==> config.mk <==
export PLATFORM = asap7
export DESIGN_NAME = accum_drain
export DESIGN_NICKNAME = d
export VERILOG_FILES = /design/src/rtl/accum_drain.sv
export SDC_FILE = /design/constraint.sdc
export NUM_CORES = 1
export LEC_CHECK = 0
export BUFFER_PORTS_ARGS = -buffer_cell BUFx2_ASAP7_75t_R
export CAP_MARGIN = 20
export CORE_MARGIN = 1
export CORE_UTILIZATION = 60
export CORNER = TC
export CTS_CLUSTER_SIZE = 14
export DETAILED_ROUTE_END_ITERATION = 12
export PLACE_DENSITY = 0.8
export SLEW_MARGIN = 20
export SYNTH_ARGS = -nofsm -noshare
export SYNTH_HDL_FRONTEND = slang
export SYNTH_SLANG_ARGS = --single-unit
==> constraint.sdc <==
# times in ps, capacitances in fF
create_clock -name clk -period 480 [get_ports clk]
set_input_delay 48 -clock clk [delete_from_list [all_inputs] [get_ports clk]]
set_output_delay 48 -clock clk [all_outputs]
set_load 1 [all_outputs]
==> src/rtl/accum_drain.sv <==
`default_nettype none
// ============================================================================
// accum_drain : deskews column-skewed accumulator rows, tags the final row of
//               each tile and buffers rows in a FIFO toward the output writer.
// Revision    : 1.0
// ============================================================================
module accum_drain #(
  parameter int SYS_COLS = 4,
  parameter int DATA_W   = 16,
  parameter int DEPTH    = 8
) (
  input  logic                       clk,
  input  logic                       rst,
  input  logic [SYS_COLS-1:0]        read_out,
  input  logic [SYS_COLS*DATA_W-1:0] o_data,
  input  logic                       done,
  output logic                       out_valid,
  input  logic                       out_ready,
  output logic [SYS_COLS*DATA_W-1:0] out_data,
  output logic                       out_last,
  output logic [$clog2(DEPTH):0]     fill,
  output logic                       overflow,
  output logic                       skew_err
);

  localparam int AW    = $clog2(DEPTH);
  localparam int ROW_W = SYS_COLS * DATA_W;
  localparam logic [AW:0]   FULL_CNT = (AW+1)'(DEPTH);
  localparam logic [AW:0]   ONE_CNT  = (AW+1)'(1);
  localparam logic [AW-1:0] ONE_PTR  = AW'(1);

  localparam logic [1:0] ST_IDLE  = 2'd0;
  localparam logic [1:0] ST_HOLD  = 2'd1;
  localparam logic [1:0] ST_LASTP = 2'd2;

  logic [SYS_COLS-1:0] dly_v;
  logic [ROW_W-1:0]    dly_d;
  logic                row_v;
  logic                tend;

  // Column c is delayed SYS_COLS-1-c cycles so all columns line up with column 0.
  for (genvar c = 0; c < SYS_COLS; c++) begin : g_col
    localparam int DLY = SYS_COLS - 1 - c;
    if (DLY == 0) begin : g_direct
      assign dly_v[c]                  = read_out[c];
      assign dly_d[c*DATA_W +: DATA_W] = o_data[c*DATA_W +: DATA_W];
    end else begin : g_delay
      logic [DLY-1:0]             v_q;
      logic [DLY-1:0][DATA_W-1:0] d_q;
      always_ff @(posedge clk) begin
        if (!rst) begin
          v_q <= '0;
        end else begin
          v_q[0] <= read_out[c];
          for (int k = 1; k < DLY; k++) v_q[k] <= v_q[k-1];
        end
      end
      always_ff @(posedge clk) begin
        d_q[0] <= o_data[c*DATA_W +: DATA_W];
        for (int k = 1; k < DLY; k++) d_q[k] <= d_q[k-1];
      end
      assign dly_v[c]                  = v_q[DLY-1];
      assign dly_d[c*DATA_W +: DATA_W] = d_q[DLY-1];
    end
  end

  if (SYS_COLS == 1) begin : g_tend_direct
    assign tend = done;
  end else begin : g_tend_delay
    logic [SYS_COLS-2:0] tend_q;
    always_ff @(posedge clk) begin
      if (!rst) begin
        tend_q <= '0;
      end else begin
        tend_q[0] <= done;
        for (int k = 1; k < SYS_COLS-1; k++) tend_q[k] <= tend_q[k-1];
      end
    end
    assign tend = tend_q[SYS_COLS-2];
  end

  assign row_v = dly_v[0];

  logic skew_q;
  always_ff @(posedge clk) begin
    if (!rst) skew_q <= 1'b0;
    else      skew_q <= skew_q | (|(dly_v ^ {SYS_COLS{row_v}}));
  end

  logic [1:0]       state_q, state_d;
  logic             push, push_last, load;
  logic [ROW_W-1:0] stg_data_q;

  always_ff @(posedge clk) begin
    if (!rst) state_q <= ST_IDLE;
    else      state_q <= state_d;
  end

  always_comb begin
    state_d = state_q;
    case (state_q)
      ST_IDLE:  if (row_v) state_d = tend ? ST_LASTP : ST_HOLD;
      ST_HOLD: begin
        if (row_v)     state_d = tend ? ST_LASTP : ST_HOLD;
        else if (tend) state_d = ST_IDLE;
      end
      ST_LASTP: state_d = row_v ? ST_HOLD : ST_IDLE;
      default:  state_d = ST_IDLE;
    endcase
  end

  always_comb begin
    push      = 1'b0;
    push_last = 1'b0;
    load      = 1'b0;
    case (state_q)
      ST_IDLE: load = row_v;
      ST_HOLD: begin
        push      = row_v | tend;
        push_last = ~row_v & tend;
        load      = row_v;
      end
      ST_LASTP: begin
        push      = 1'b1;
        push_last = 1'b1;
        load      = row_v;
      end
      default: ;
    endcase
  end

  always_ff @(posedge clk) begin
    if (load) stg_data_q <= dly_d;
  end

  logic [ROW_W:0]  mem_q [DEPTH];
  logic [AW-1:0]   wr_ptr_q, rd_ptr_q;
  logic [AW:0]     fill_q, fill_d;
  logic            ovf_q;
  logic            full, pop, wr_en;
  logic [ROW_W:0]  head;

  assign full  = (fill_q == FULL_CNT);
  assign pop   = out_valid & out_ready;
  // A push into a full FIFO still lands when the head leaves on the same edge.
  assign wr_en = push & (~full | pop);

  always_comb begin
    fill_d = fill_q;
    if (wr_en && !pop)      fill_d = fill_q + ONE_CNT;
    else if (!wr_en && pop) fill_d = fill_q - ONE_CNT;
  end

  always_ff @(posedge clk) begin
    if (wr_en) mem_q[wr_ptr_q] <= {push_last, stg_data_q};
  end

  always_ff @(posedge clk) begin
    if (!rst) begin
      wr_ptr_q <= '0;
      rd_ptr_q <= '0;
      fill_q   <= '0;
      ovf_q    <= 1'b0;
    end else begin
      if (wr_en) wr_ptr_q <= wr_ptr_q + ONE_PTR;
      if (pop)   rd_ptr_q <= rd_ptr_q + ONE_PTR;
      fill_q <= fill_d;
      ovf_q  <= ovf_q | (push & full & ~pop);
    end
  end

  assign head      = mem_q[rd_ptr_q];
  assign out_valid = (fill_q != '0);
  assign out_data  = head[ROW_W-1:0];
  assign out_last  = out_valid & head[ROW_W];
  assign fill      = fill_q;
  assign overflow  = ovf_q;
  assign skew_err  = skew_q;

endmodule
`default_nettype wire
Yosys cells after proc, flatten, opt, wreduce, memory -nomap -nowiden. Memories as Yosys holds them, arrays and structs flattened. A register that Yosys moved wholly into a read port is not among the register bits. Cells that the tools add are included.

Bits of input ports: 72. RAM bits: 520. Register bits: 183. Output and inout bits: 72. Memories: 1.

$add $sub $neg: 4. Equality and inequality tests: 5. Reduce and logical (&&, ||, !) cells: 10. Bitwise logic cells: 14. Muxes and demuxes: 15.

Memories: mem_q (depth 8, bits a word 65, read ports 1, clocked after Yosys merged registers in 1, write ports 1, RTL line 136) `logic [ROW_W:0] mem_q [DEPTH];`.

Operator list (count): 2-bit 2-to-1 mux (4); 4-bit 2-to-1 mux (2); 3-bit by 1-bit adder with 3-bit output (second input constant) (2); 1-bit bitwise AND (6); 3-bit 2-to-1 mux (2); 2-bit one-hot mux with 3 select lines (1); 4-bit by 1-bit adder with 4-bit output (second input constant) (1); 4-bit equality test (second input constant) (1); 1-bit 2-to-1 mux (4); 1-bit OR (4); 1-bit one-hot mux with 2 select lines (2); 4-bit nonzero test (1); 4-bit OR reduction (1); 4-bit by 1-bit subtractor with 4-bit output (second input constant) (1); 4-bit bitwise XOR (1); 3-bit != test (second input constant) (1); 1-bit NOT (3); 3-bit OR reduction (1); 2-bit by 1-bit equality test with 1-bit output (second input constant) (1); 2-bit equality test (second input constant) (1); 1-bit logical AND (2); 1-bit zero test (2); 2-bit zero test (1); 2-bit != test (second input constant) (1); other kinds (2) (2).

Longest topological paths before layout. Gate-level depths: netlist of run 1.

Depth after elaboration: 8. Gate-level depth with buffers: 9. Depth with buffers taken out: 8.

Worst setup path after synthesis of run 1. No wires, ideal clock.

Path type: register to register. Start point: reg fill_q[0] (netlist: fill[0]). End point: reg fill_q[2] (netlist: fill[2]). Setup slack: 152.0 ps. Required time: 459.4 ps. Arrival time: 307.4 ps. Period minus slack after synthesis: 328.0 ps. Library setup time: 20.6 ps. Cell stages (with the launch flop): 10. Cells stage by stage: DFFHQNx1 -> AND4x1 -> OR2x2 -> OA211x2 -> BUFx2 -> FAx1 -> OAI21x1 -> AO221x1 -> AO21x1 -> AOI21x1.

Word-level cells in the longest chain between the ends: 7.

Ends and longest elaborated chain: start, declared (RTL line 138) `logic [AW:0] fill_q, fill_d;`; start signal, assigned (RTL line 167) `fill_q <= fill_d;`; 4-bit nonzero test / 4-bit equality test (equally long branches) (RTL line 173, 143); 1-bit bitwise AND / 1-bit NOT (equally long branches) (RTL line 144, 146); 1-bit OR (RTL line 146) `assign wr_en = push & (~full | pop);`; 1-bit bitwise AND (RTL line 146); 1-bit zero test (RTL line 151) `else if (!wr_en && pop) fill_d = fill_q - ONE_CNT;`; 1-bit logical AND (RTL line 151); 2-bit nonzero test (no line).

Parallel ways exist; a longest one is shown, timed or not. The select of a mux whose other input is x is not followed. A chain may end at the register's enable or synchronous reset.

==> impl.org, run 1 <==
** Cells and area
- The post-route netlist has a little under 30% of its cells at a drive strength greater than 1.
- ANT cells :: 0
- Final net count :: 3543
- Final cell utilization of the core :: between 60% and 70%
- Synthesis-to-layout area growth :: 7.94%

** Die
- The die is 29.4 um wide.
- Die H :: about 29 um
- The die covers about 860 sq um.
- In this run the count of I/O pins placed on the die edge is 144.
- Std-Cell Core Area :: 745 sq um
- Starting density of the core :: about three fifths
- Row generation in the floorplan step produced about 100 rows.

** Worst setup path
- Data arrives at the worst endpoint at 542 ps.
- STA classifies the critical path endpoint as an output port.
- At the worst endpoint, the required time is between 400 and 500 ps.
- FF-to-FF path depth :: 5
- Setup slack of the worst register-to-register path :: 41 ps
- Along the worst path, the maximum fanout reaches 100.
- The critical path in this run is classified as register to output port.
- Critical path launch point type :: register

** Yosys
- Compound-gate portion of the synthesized area :: 26.6%
- After synthesis, the netlist uses 28 different library cells.
- Area fraction in and, or, nand and nor cells after synthesis :: between 10% and 20%
- The synthesized netlist devotes less than 1% of its cell area to adder and majority cells.
- For this run, the number of Yosys warnings is 1.
- Synthesized instance count :: roughly 3300
- Dividing the synthesized area by the synthesized cell count gives between 0.1 and 0.15 sq um.
- Combinational family with the most area after synthesis :: compound AO/OA/AOI/OAI gates
- Sequential element share of the synthesized area :: between 40% and 50%
- Post-synth design cell area :: about 450 sq um
- For this run, asynchronously set or reset flops after synthesis account for 0%.
- Post-synthesis xor/xnor area fraction :: 0.0713%
- For this run, the leading register cell type out of synthesis is DFFHQNx1.
- Synthesized flop and latch total :: approximately 710
- When the netlist entered floorplanning its net count stood at 3367.

** Placed design
- Timing analysis after detailed placement gives a worst setup slack of between 100 and 150 ps.
- Number of buffers inserted by port buffering :: 143
- Sum of net half-perimeters after detailed placement :: roughly 5300 um
- Routability-driven placement finished with a final weighted congestion of roughly 0.55.

** Route
- Dividing the detail-routed wire length by the instance count gives roughly 2.6 um.
- In the routed layout, each cell is associated on average with a via count of between 8 and 9.
- The final layout contains routed wiring with a total length of just under 10000 um.
- In this run the remaining antenna-violating nets after routing total 0.
- Violation count after the first detailed-route iteration :: ~630
- The pre-antenna-repair detailed-routing pass consisted of 4 iterations.
- Detailed-route DRC error count :: 0
- For this block, the via count after detailed routing is between 30000 and 40000.

** Timing
- Worst-margin pin slew :: just under 400 ps
- Final TNS setup :: -2536 ps
- Unrepaired setup endpoints after global routing :: yes
- The tightest hold path in the finished design has a slack of 10.9 ps.
- On the final layout, the worst clock skew is around 13 ps.
- Static timing analysis puts the maximum clock frequency at between 1500 and 2000 MHz.
- Setup violations remaining at the end of the flow were counted as 31.
- The hold violation count in the final report came to 0.
- Final count of pins violating max slew :: 68
- Of the available clock period, the critical path in the final layout requires 123%.
- Subtracting the final worst setup slack from the clock period gives ~600 ps.
- Worst setup slack after layout :: -110 ps
- Measured against its own limit, the worst slew margin works out to -20.5%.

** CTS
- Buffers from clock root to sink, at most :: 3
- After clock tree synthesis, the clock-pin slew on the worst setup and hold paths is roughly 15 ps.
- CTS built an H-tree with a depth of 2.
- The tree built by TritonCTS fans out to between 700 and 800 sinks.
- In this run, CTS created clock tree buffers numbering 56.
- Clock tree root driver cell :: BUFx8
- TritonCTS clock tree :: done
- Clock latency at the later pin of the worst-skew pair :: ~110 ps

** Power and ir drop
- For this design the static power due to leakage is ~500 nW.
- The worst-case IR drop observed on VDD is around 6400 uV.
- Final Power :: about 4.5 mW
- In this run the power density over the cells is slightly above 9000 nW/um^2.

** GRT
- Entering global routing, the biggest net connects ~220 pins.
- First-pass GRT wire length :: 14500 um
- Total track usage :: 12.8%
- Vias in the first global route :: roughly 28000
- The total overflow left after global routing is 0.

** Outcome
- Run status :: complete, but fails checks
- The final reports fail on slew limit, setup timing.

** Hold path
- Number of cells traversed by the worst hold path :: 5
- Worst hold-check path type :: input port to register

** Run
- Count of max-cap constraint violations :: 0
-- cell usage after synthesis (68+ instances only) --
library cell / instances / area share, %
BUFx2: 280 / 4.5
OR3x1: 69 / 1.3
OR2x2: 68 / 1.3
OA211x2: 203 / 5.3
INVx1: 263 / 2.6
OA21x2: 133 / 3.0
DFFHQNx1: 706 / 46
AOI21x1: 571 / 15
AO21x1: 85 / 1.7
NAND2x1: 202 / 3.9
AND3x1: 460 / 9.0
-- path summary, 6_finish.rpt --
path	to	startpoint
worst max-delay path	out_data[47]	register
worst min-delay path	g_col[1].g_delay.d_q[5]	o_data[21]
worst max register to register	mem_q[5][15]	wr_ptr_q[2]
worst min register to register	g_col[0].g_delay.d_q[18]	g_col[0].g_delay.d_q[2]
-- layout by cell type (no fill, tap or decap), types with 5 or more instances in the layout --
cell type and instances:
AND2x2 66, BUFx6f 22, BUFx8 5, NOR2x1 27, AOI21x1 571, OA21x2 133, AND4x1 6, NAND2x1 202
AND3x1 460, DFFHQNx1 702, BUFx16f 59, OR2x2 68, OA211x2 203, NAND2x2 5, AO21x1 85, OR3x1 69
BUFx3 27, BUFx2 408, BUFx12f 8, OAI21x1 66, INVx1 260
-- critical path, stage by stage (launching register included) --
cell and delay, ps:
DFFHQNx3 82, BUFx24 43, BUFx10 94, NAND2x1 17, OA211x2 28, OR3x1 16
OA21x2 22, BUFx2 19
-- cell families after synthesis --
group | count (synthesis)
flip-flops | 706
adder cells (fa/ha/maj) | 1
XOR/XNOR | 2
buffers and inverters | 616
AND/OR/NAND/NOR | 908
AO/OA/AOI/OAI | 1061
-- where the power goes --
| group | internal (mW) | leakage (nW) | total [mW] | switching [mW] |
|---|---|---|---|---|
| Clock | 0.802 | 29.1 | 1.43 | 0.628 |
| Combinational | 0.584 | 321 | 1.07 | 0.490 |
| Sequential | 1.87 | 153 | 2.02 | 0.144 |
| Total | 3.26 | 503 | 4.52 | 1.26 |
-- per-stage QoR --
step / instance area [sq um] / cells
after floorplan: 450 / 3294
after global placement: 442 / 3389
after detailed placement: 442 / 3389
after CTS: 479 / 3715
after global routing: 485 / 3736
final: 485 / 3736
-- sequential cells by signal, indices dropped and copies added (netlist names), named ones only --
name and cells:
stg_data_q 64, dly_d 32, g_col.g_delay.v_q 6, state_q 2, fill 4, g_col.g_delay.d_q 64
skew_err 1, g_tend_delay.tend_q 3, wr_ptr_q 3, mem_q 520, overflow 1, rd_ptr_q 3
-- final cells by class --
type / instances / area [sq um]
fillers: 3451 / 260
well taps: 253 / 7.38
flip-flops and latches: 706 / 206
clock inverters: 3 / 0.612
inverters: 265 / 11.7
repair buffers: 469 / 41.3
multi-input cells: 1972 / 200
clock buffers: 68 / 18.4
-- metal layers --
layer	global-route usage [%]	vias up	routed length, um
M1	-	11445	-
M2	30.3	16607	3410
M3	27.1	2179	4800
M4	2.38	225	1230
M5	2.11	0	189
M6	0	0	0
M7	0	-	0
-- what timing repair did --
item / in CTS / in global routing
gates resized for setup: 0 / 26
endpoints found under the setup margin: 0 / 45
endpoints found under the hold margin: 79 / 0
setup buffers: 0 / 1
hold buffers: 255 / 0
Power figures use the tool's default switching activity.
==> run 2: changes to the inputs <==
ABC_AREA = 1   (was default)
==> impl.org, run 2 <==
** Outcome
- Run status :: complete, but fails checks (unchanged)
- Violated checks :: setup timing (was slew limit, setup timing)

** Worst setup path
- The required time reported for the critical path endpoint was 432 ps (about the same).
- Cell repeated most along the worst path :: AO21x1
- The worst-path maximum fanout is 200 (was 100).
- Crit path capture type :: output port (unchanged)
- The depth of the worst register-to-register path was 8 (was 5).
- Cells along the critical path: INVx4 > BUFx24 > AO21x1 > AO21x1 > AO21x1 > NAND2x1 > BUFx2 (was BUFx24 > BUFx10 > NAND2x1 > OA211x2 > OR3x1 > OA21x2 > BUFx2).
- The highest-delay cell along the critical path is DFFHQNx3 (was BUFx10).
- The data arrival time of the worst path came to 472 ps (was 542 ps).
- The critical path class was register to output port (unchanged).
- Critical path's largest stage delay :: 77 ps (was 94 ps)
- The kind of start point of the critical path is a register (unchanged).

** Cells and area
- Leading cell types in the layout, fill and taps excluded: 704 x AO21x1, 703 x DFFHQNx1, 572 x OAI21x1, 517 x OR3x1, 408 x BUFx2 (was 702 x DFFHQNx1, 571 x AOI21x1, 460 x AND3x1, 408 x BUFx2, 260 x INVx1).
- The flip-flop count of the largest register after layout was 520 (unchanged).
- The register name with the most flops is mem_q (unchanged).
- The number of nets in the layout came to 3335 (was 3543).
- Layout cell share with drive strength beyond 1 :: 17.3% (was 29.5%)
- Commonest non-fill, non-tap cell in the layout :: AO21x1 (was DFFHQNx1)
- Top Registers :: mem_q: 520 flops, g_col.g_delay.d_q: 64 flops, stg_data_q: 64 flops (unchanged)
- The count of antenna diodes in the layout was 0 (unchanged).
- Synthesis-to-layout area growth :: 7.84% (was 7.94%)
- Finished Layout Cells :: 3521 (was 3736)
- The area of all placed cells without fillers is 462 sq um (was 485 sq um).

** Yosys
- Leading post-synthesis cells by instance count :: 706 x DFFHQNx1, 705 x AO21x1, 572 x OAI21x1, 517 x OR3x1, 280 x BUFx2 (was 706 x DFFHQNx1, 571 x AOI21x1, 460 x AND3x1, 280 x BUFx2, 263 x INVx1)
- The number of distinct standard cells referenced by the synthesized netlist was 26 (was 28).
- Count of warnings emitted by yosys :: 1 (unchanged)
- The fraction of the mapped netlist area in adder cells was 0.0476% (was 0.0454%).
- Combinational family with the most area after synthesis :: compound AO/OA/AOI/OAI gates (unchanged)
- The area share of the leading cell type in the synthesized netlist is 48.1% (was 45.8%).
- The area share of and/or/nand/nor cells after synthesis came to 14.0% (was 17.8%).
- Synthesized instance count :: 3111 (was 3294)
- The register area share after synthesis is 48.1% (was 45.8%).
- The xor and xnor fraction of the mapped netlist area is 0.0374% (was 0.0713%).
- The mean post-synth cell area is 0.138 sq um (was 0.136 sq um).
- Post-synthesis async set-or-reset flop share :: 0% (unchanged)
- Dominant cells by area after synthesis: DFFHQNx1 48%, OAI21x1 16%, AO21x1 14%, OR3x1 11%, BUFx2 4.8% (was DFFHQNx1 46%, AOI21x1 15%, AND3x1 9.0%, OA211x2 5.3%, BUFx2 4.5%).
- The primary flip-flop cell chosen by synthesis mapping is DFFHQNx1 (unchanged).
- Compound-gate portion of the synthesized area :: 30.6% (was 26.6%)
- Post-synth design cell area :: 428 sq um (was 450 sq um)
- Synthesized flop and latch total :: 706 (unchanged)
- The net count after synthesis is 3184 (was 3367).
- The dominant cell by count in the synthesized netlist is DFFHQNx1 (unchanged).
- The post-synthesis cell type with the largest combined area was DFFHQNx1 (unchanged).

** Timing
- Max Fclk :: 1920 MHz (was 1690 MHz)
- The actual transition at the worst max-transition pin was 283 ps (was 386 ps).
- The share of the cycle needed by the critical path after routing is 108% (was 123%).
- The time the final worst path needs with I/O delays and setup came to 520 ps (was 590 ps).
- Unrepaired setup endpoints after global routing: no (was yes).
- Total count of hold-check failures in the final report :: 0 (unchanged)
- The clock skew was 12.6 ps (was 13.5 ps).
- The number of setup violations in the final report is 24 (was 31).
- Worst setup slack after layout :: -39.9 ps (was -110 ps)
- The count of final max-slew check failures is 0 (was 68).
- The remaining max-slew budget at the tightest pin was 11.5% (was -20.5%).

** CTS
- The maximum clock path buffer count was 3 (unchanged).
- Clock tree root driver cell :: BUFx8 (unchanged)
- The later-pin clock latency in the skew report came to 107 ps (about the same).
- The H-tree depth was 2 (unchanged).
- Clock-pin slew of the registers on the worst-case setup and hold paths :: 14 ps (was 15 ps)
- Number of buffers created by CTS :: 56 (unchanged)
- The TritonCTS clock tree is done (unchanged).
- The clock net sink count was 706 (unchanged).

** Placed design
- The detailed placement HPWL came to 5060 um (was 5300 um).
- The final weighted congestion in routability-driven placement came to 0.558 (was 0.545).
- Total placed cells including tap cells :: 3194 (was 3389)
- The placement-stage cell area came to 424 sq um (was 442 sq um).
- Number of buffers inserted by port buffering :: 143 (unchanged)

** Run
- The total of max-cap violations was 0 (unchanged).

** Route
- Violation count after the first detailed-route iteration :: 651 (was 632)
- Via total after detailed routing :: 29307 (was 30456)
- Antenna Nets Post-Route :: 0 (unchanged)
- The routed length per instance is 2.59 um (was 2.58 um).
- The detailed-route wire length is 9100 um (was 9630 um).
- The total length of routed M3 wires is 4650 um (was 4800 um).
- Length of routed wiring on M2 :: 3110 um (was 3410 um)
- Average vias per placed instance :: 8.32 (was 8.15)
- The sum of M4 wire segment lengths after detailed routing is 1160 um (was 1230 um).
- The count of unresolved DRC violations after routing is 0 (unchanged).
- The detailed-router iteration count before antenna repair is 4 (unchanged).

** GRT
- The global-route wire length before repair came to 14300 um (was 14500 um).
- The total track usage is 13.1% (was 12.8%).
- Vias in the first global route :: 27567 (was 27975)
- Leftover overflow at the end of global routing :: 0 (unchanged)
- The maximum number of pins on one net before global-route repair was 201 (was 223).

** Die
- Std-Cell Core Area :: 706 sq um (was 745 sq um)
- IO Pins :: 144 (unchanged)
- The vertical extent of the die was 28.7 um (was 29.4 um).
- The count of standard-cell rows was 98 (was 101).
- Die W :: 28.7 um (was 29.4 um)
- Floorplan die area :: 825 sq um (was 863 sq um)
- Starting density of the core :: 60.7% (was 60.3%)

** Hold path
- Worst hold-check path type :: input port to register (unchanged)
- The cell depth of the worst hold path was 4 (was 5).

** Power and ir drop
- The power per cell area is 9910 nW/um^2 (was 9320 nW/um^2).
- The static leakage power was 437 nW (was 503 nW).
- Worst IR Drop VDD :: 5090 uV (was 6410 uV)
[run 2: cell types whose count changed in the layout (fill, tap and decap cells not counted), sizes merged, moves of 203 or more]
| cell | delta |
|---|---|
| AO21 | +620 |
| OR3 | +447 |
| OA211 | -203 |
| AOI21 | -563 |
| OAI21 | +506 |
| AND3 | -450 |
[run 2: worst paths after layout]
path	startpoint	end	slack, ps
worst max register to register	state_q[0]	mem_q[5][35]	65
worst min register to register	g_col[0].g_delay.d_q[23]	dly_d[7]	33
worst min-delay path	rst	fill[3]	8
worst max-delay path	register	out_data[41]	-40
[run 2: layout make-up]
type,instances,area (sq um)
well taps,246,7.17
multi-input cells,1979,191
repair buffers,446,34.8
clock inverters,4,1.28
flip-flops and latches,706,206
clock buffers,67,18.0
fillers,3255,244
inverters,73,3.35
[run 2: kinds of logic (layout without fill, tap and decap cells)]
logic type	count (synthesis)	after routing
AO/OA/AOI/OAI	1302	1302
flip-flops	706	706
AND/OR/NAND/NOR	675	675
buffers and inverters	426	590
adder cells (fa/ha/maj)	1	1
XOR/XNOR	1	1
[run 2: repair_timing]
item | in CTS | in global routing
setup buffers | 0 | 2
hold endpoints to repair | 84 | 0
gates resized for setup | 0 | 2
endpoints found under the setup margin | 0 | 23
hold buffers | 254 | 0
[run 2: routing by layer]
| metal | part of all wire, % | track usage [%] | vias up |
|---|---|---|---|
| M4 | 13 | 3.09 | 216 |
| M7 | 0 | 0 | - |
| M1 | - | - | 11055 |
| M5 | 1.9 | 2.05 | 2 |
| M6 | 0 | 0 | 0 |
| M3 | 51 | 28.1 | 2080 |
| M2 | 34 | 30.1 | 15954 |
[run 2: metrics by stage]
stage | utilization, % | power, mW | TNS, ps | setup slack [ps] | hold WS [ps]
after floorplan | - | 2.97 | 0 | 169 | 37.4
after global placement | 60.1 | 3.14 | 0 | 90.6 | 42.5
after detailed placement | 60.1 | 3.15 | 0 | 82.9 | 42.8
after CTS | 65.4 | 4.58 | 0 | 12.4 | 0.133
after global routing | 65.5 | 4.69 | 0 | 0.536 | 2.56
final | 65.5 | 4.58 | -490 | -39.9 | 7.58
[run 2: worst max-delay path, delay by kind of cell (launching register included)]
family / cells / cell delay [ps]
DFF: 1 / 77
buffers and inverters: 3 / 74
and+or+nand+nor: 1 / 16
AOI/OAI and AO/OA: 3 / 107
[run 2: power by group]
part	internal (mW)	total, mW	switching, mW	leakage (nW)
clock	0.795	1.43	0.634	29.1
combinational	0.526	1.05	0.519	253
sequential	1.94	2.10	0.166	156
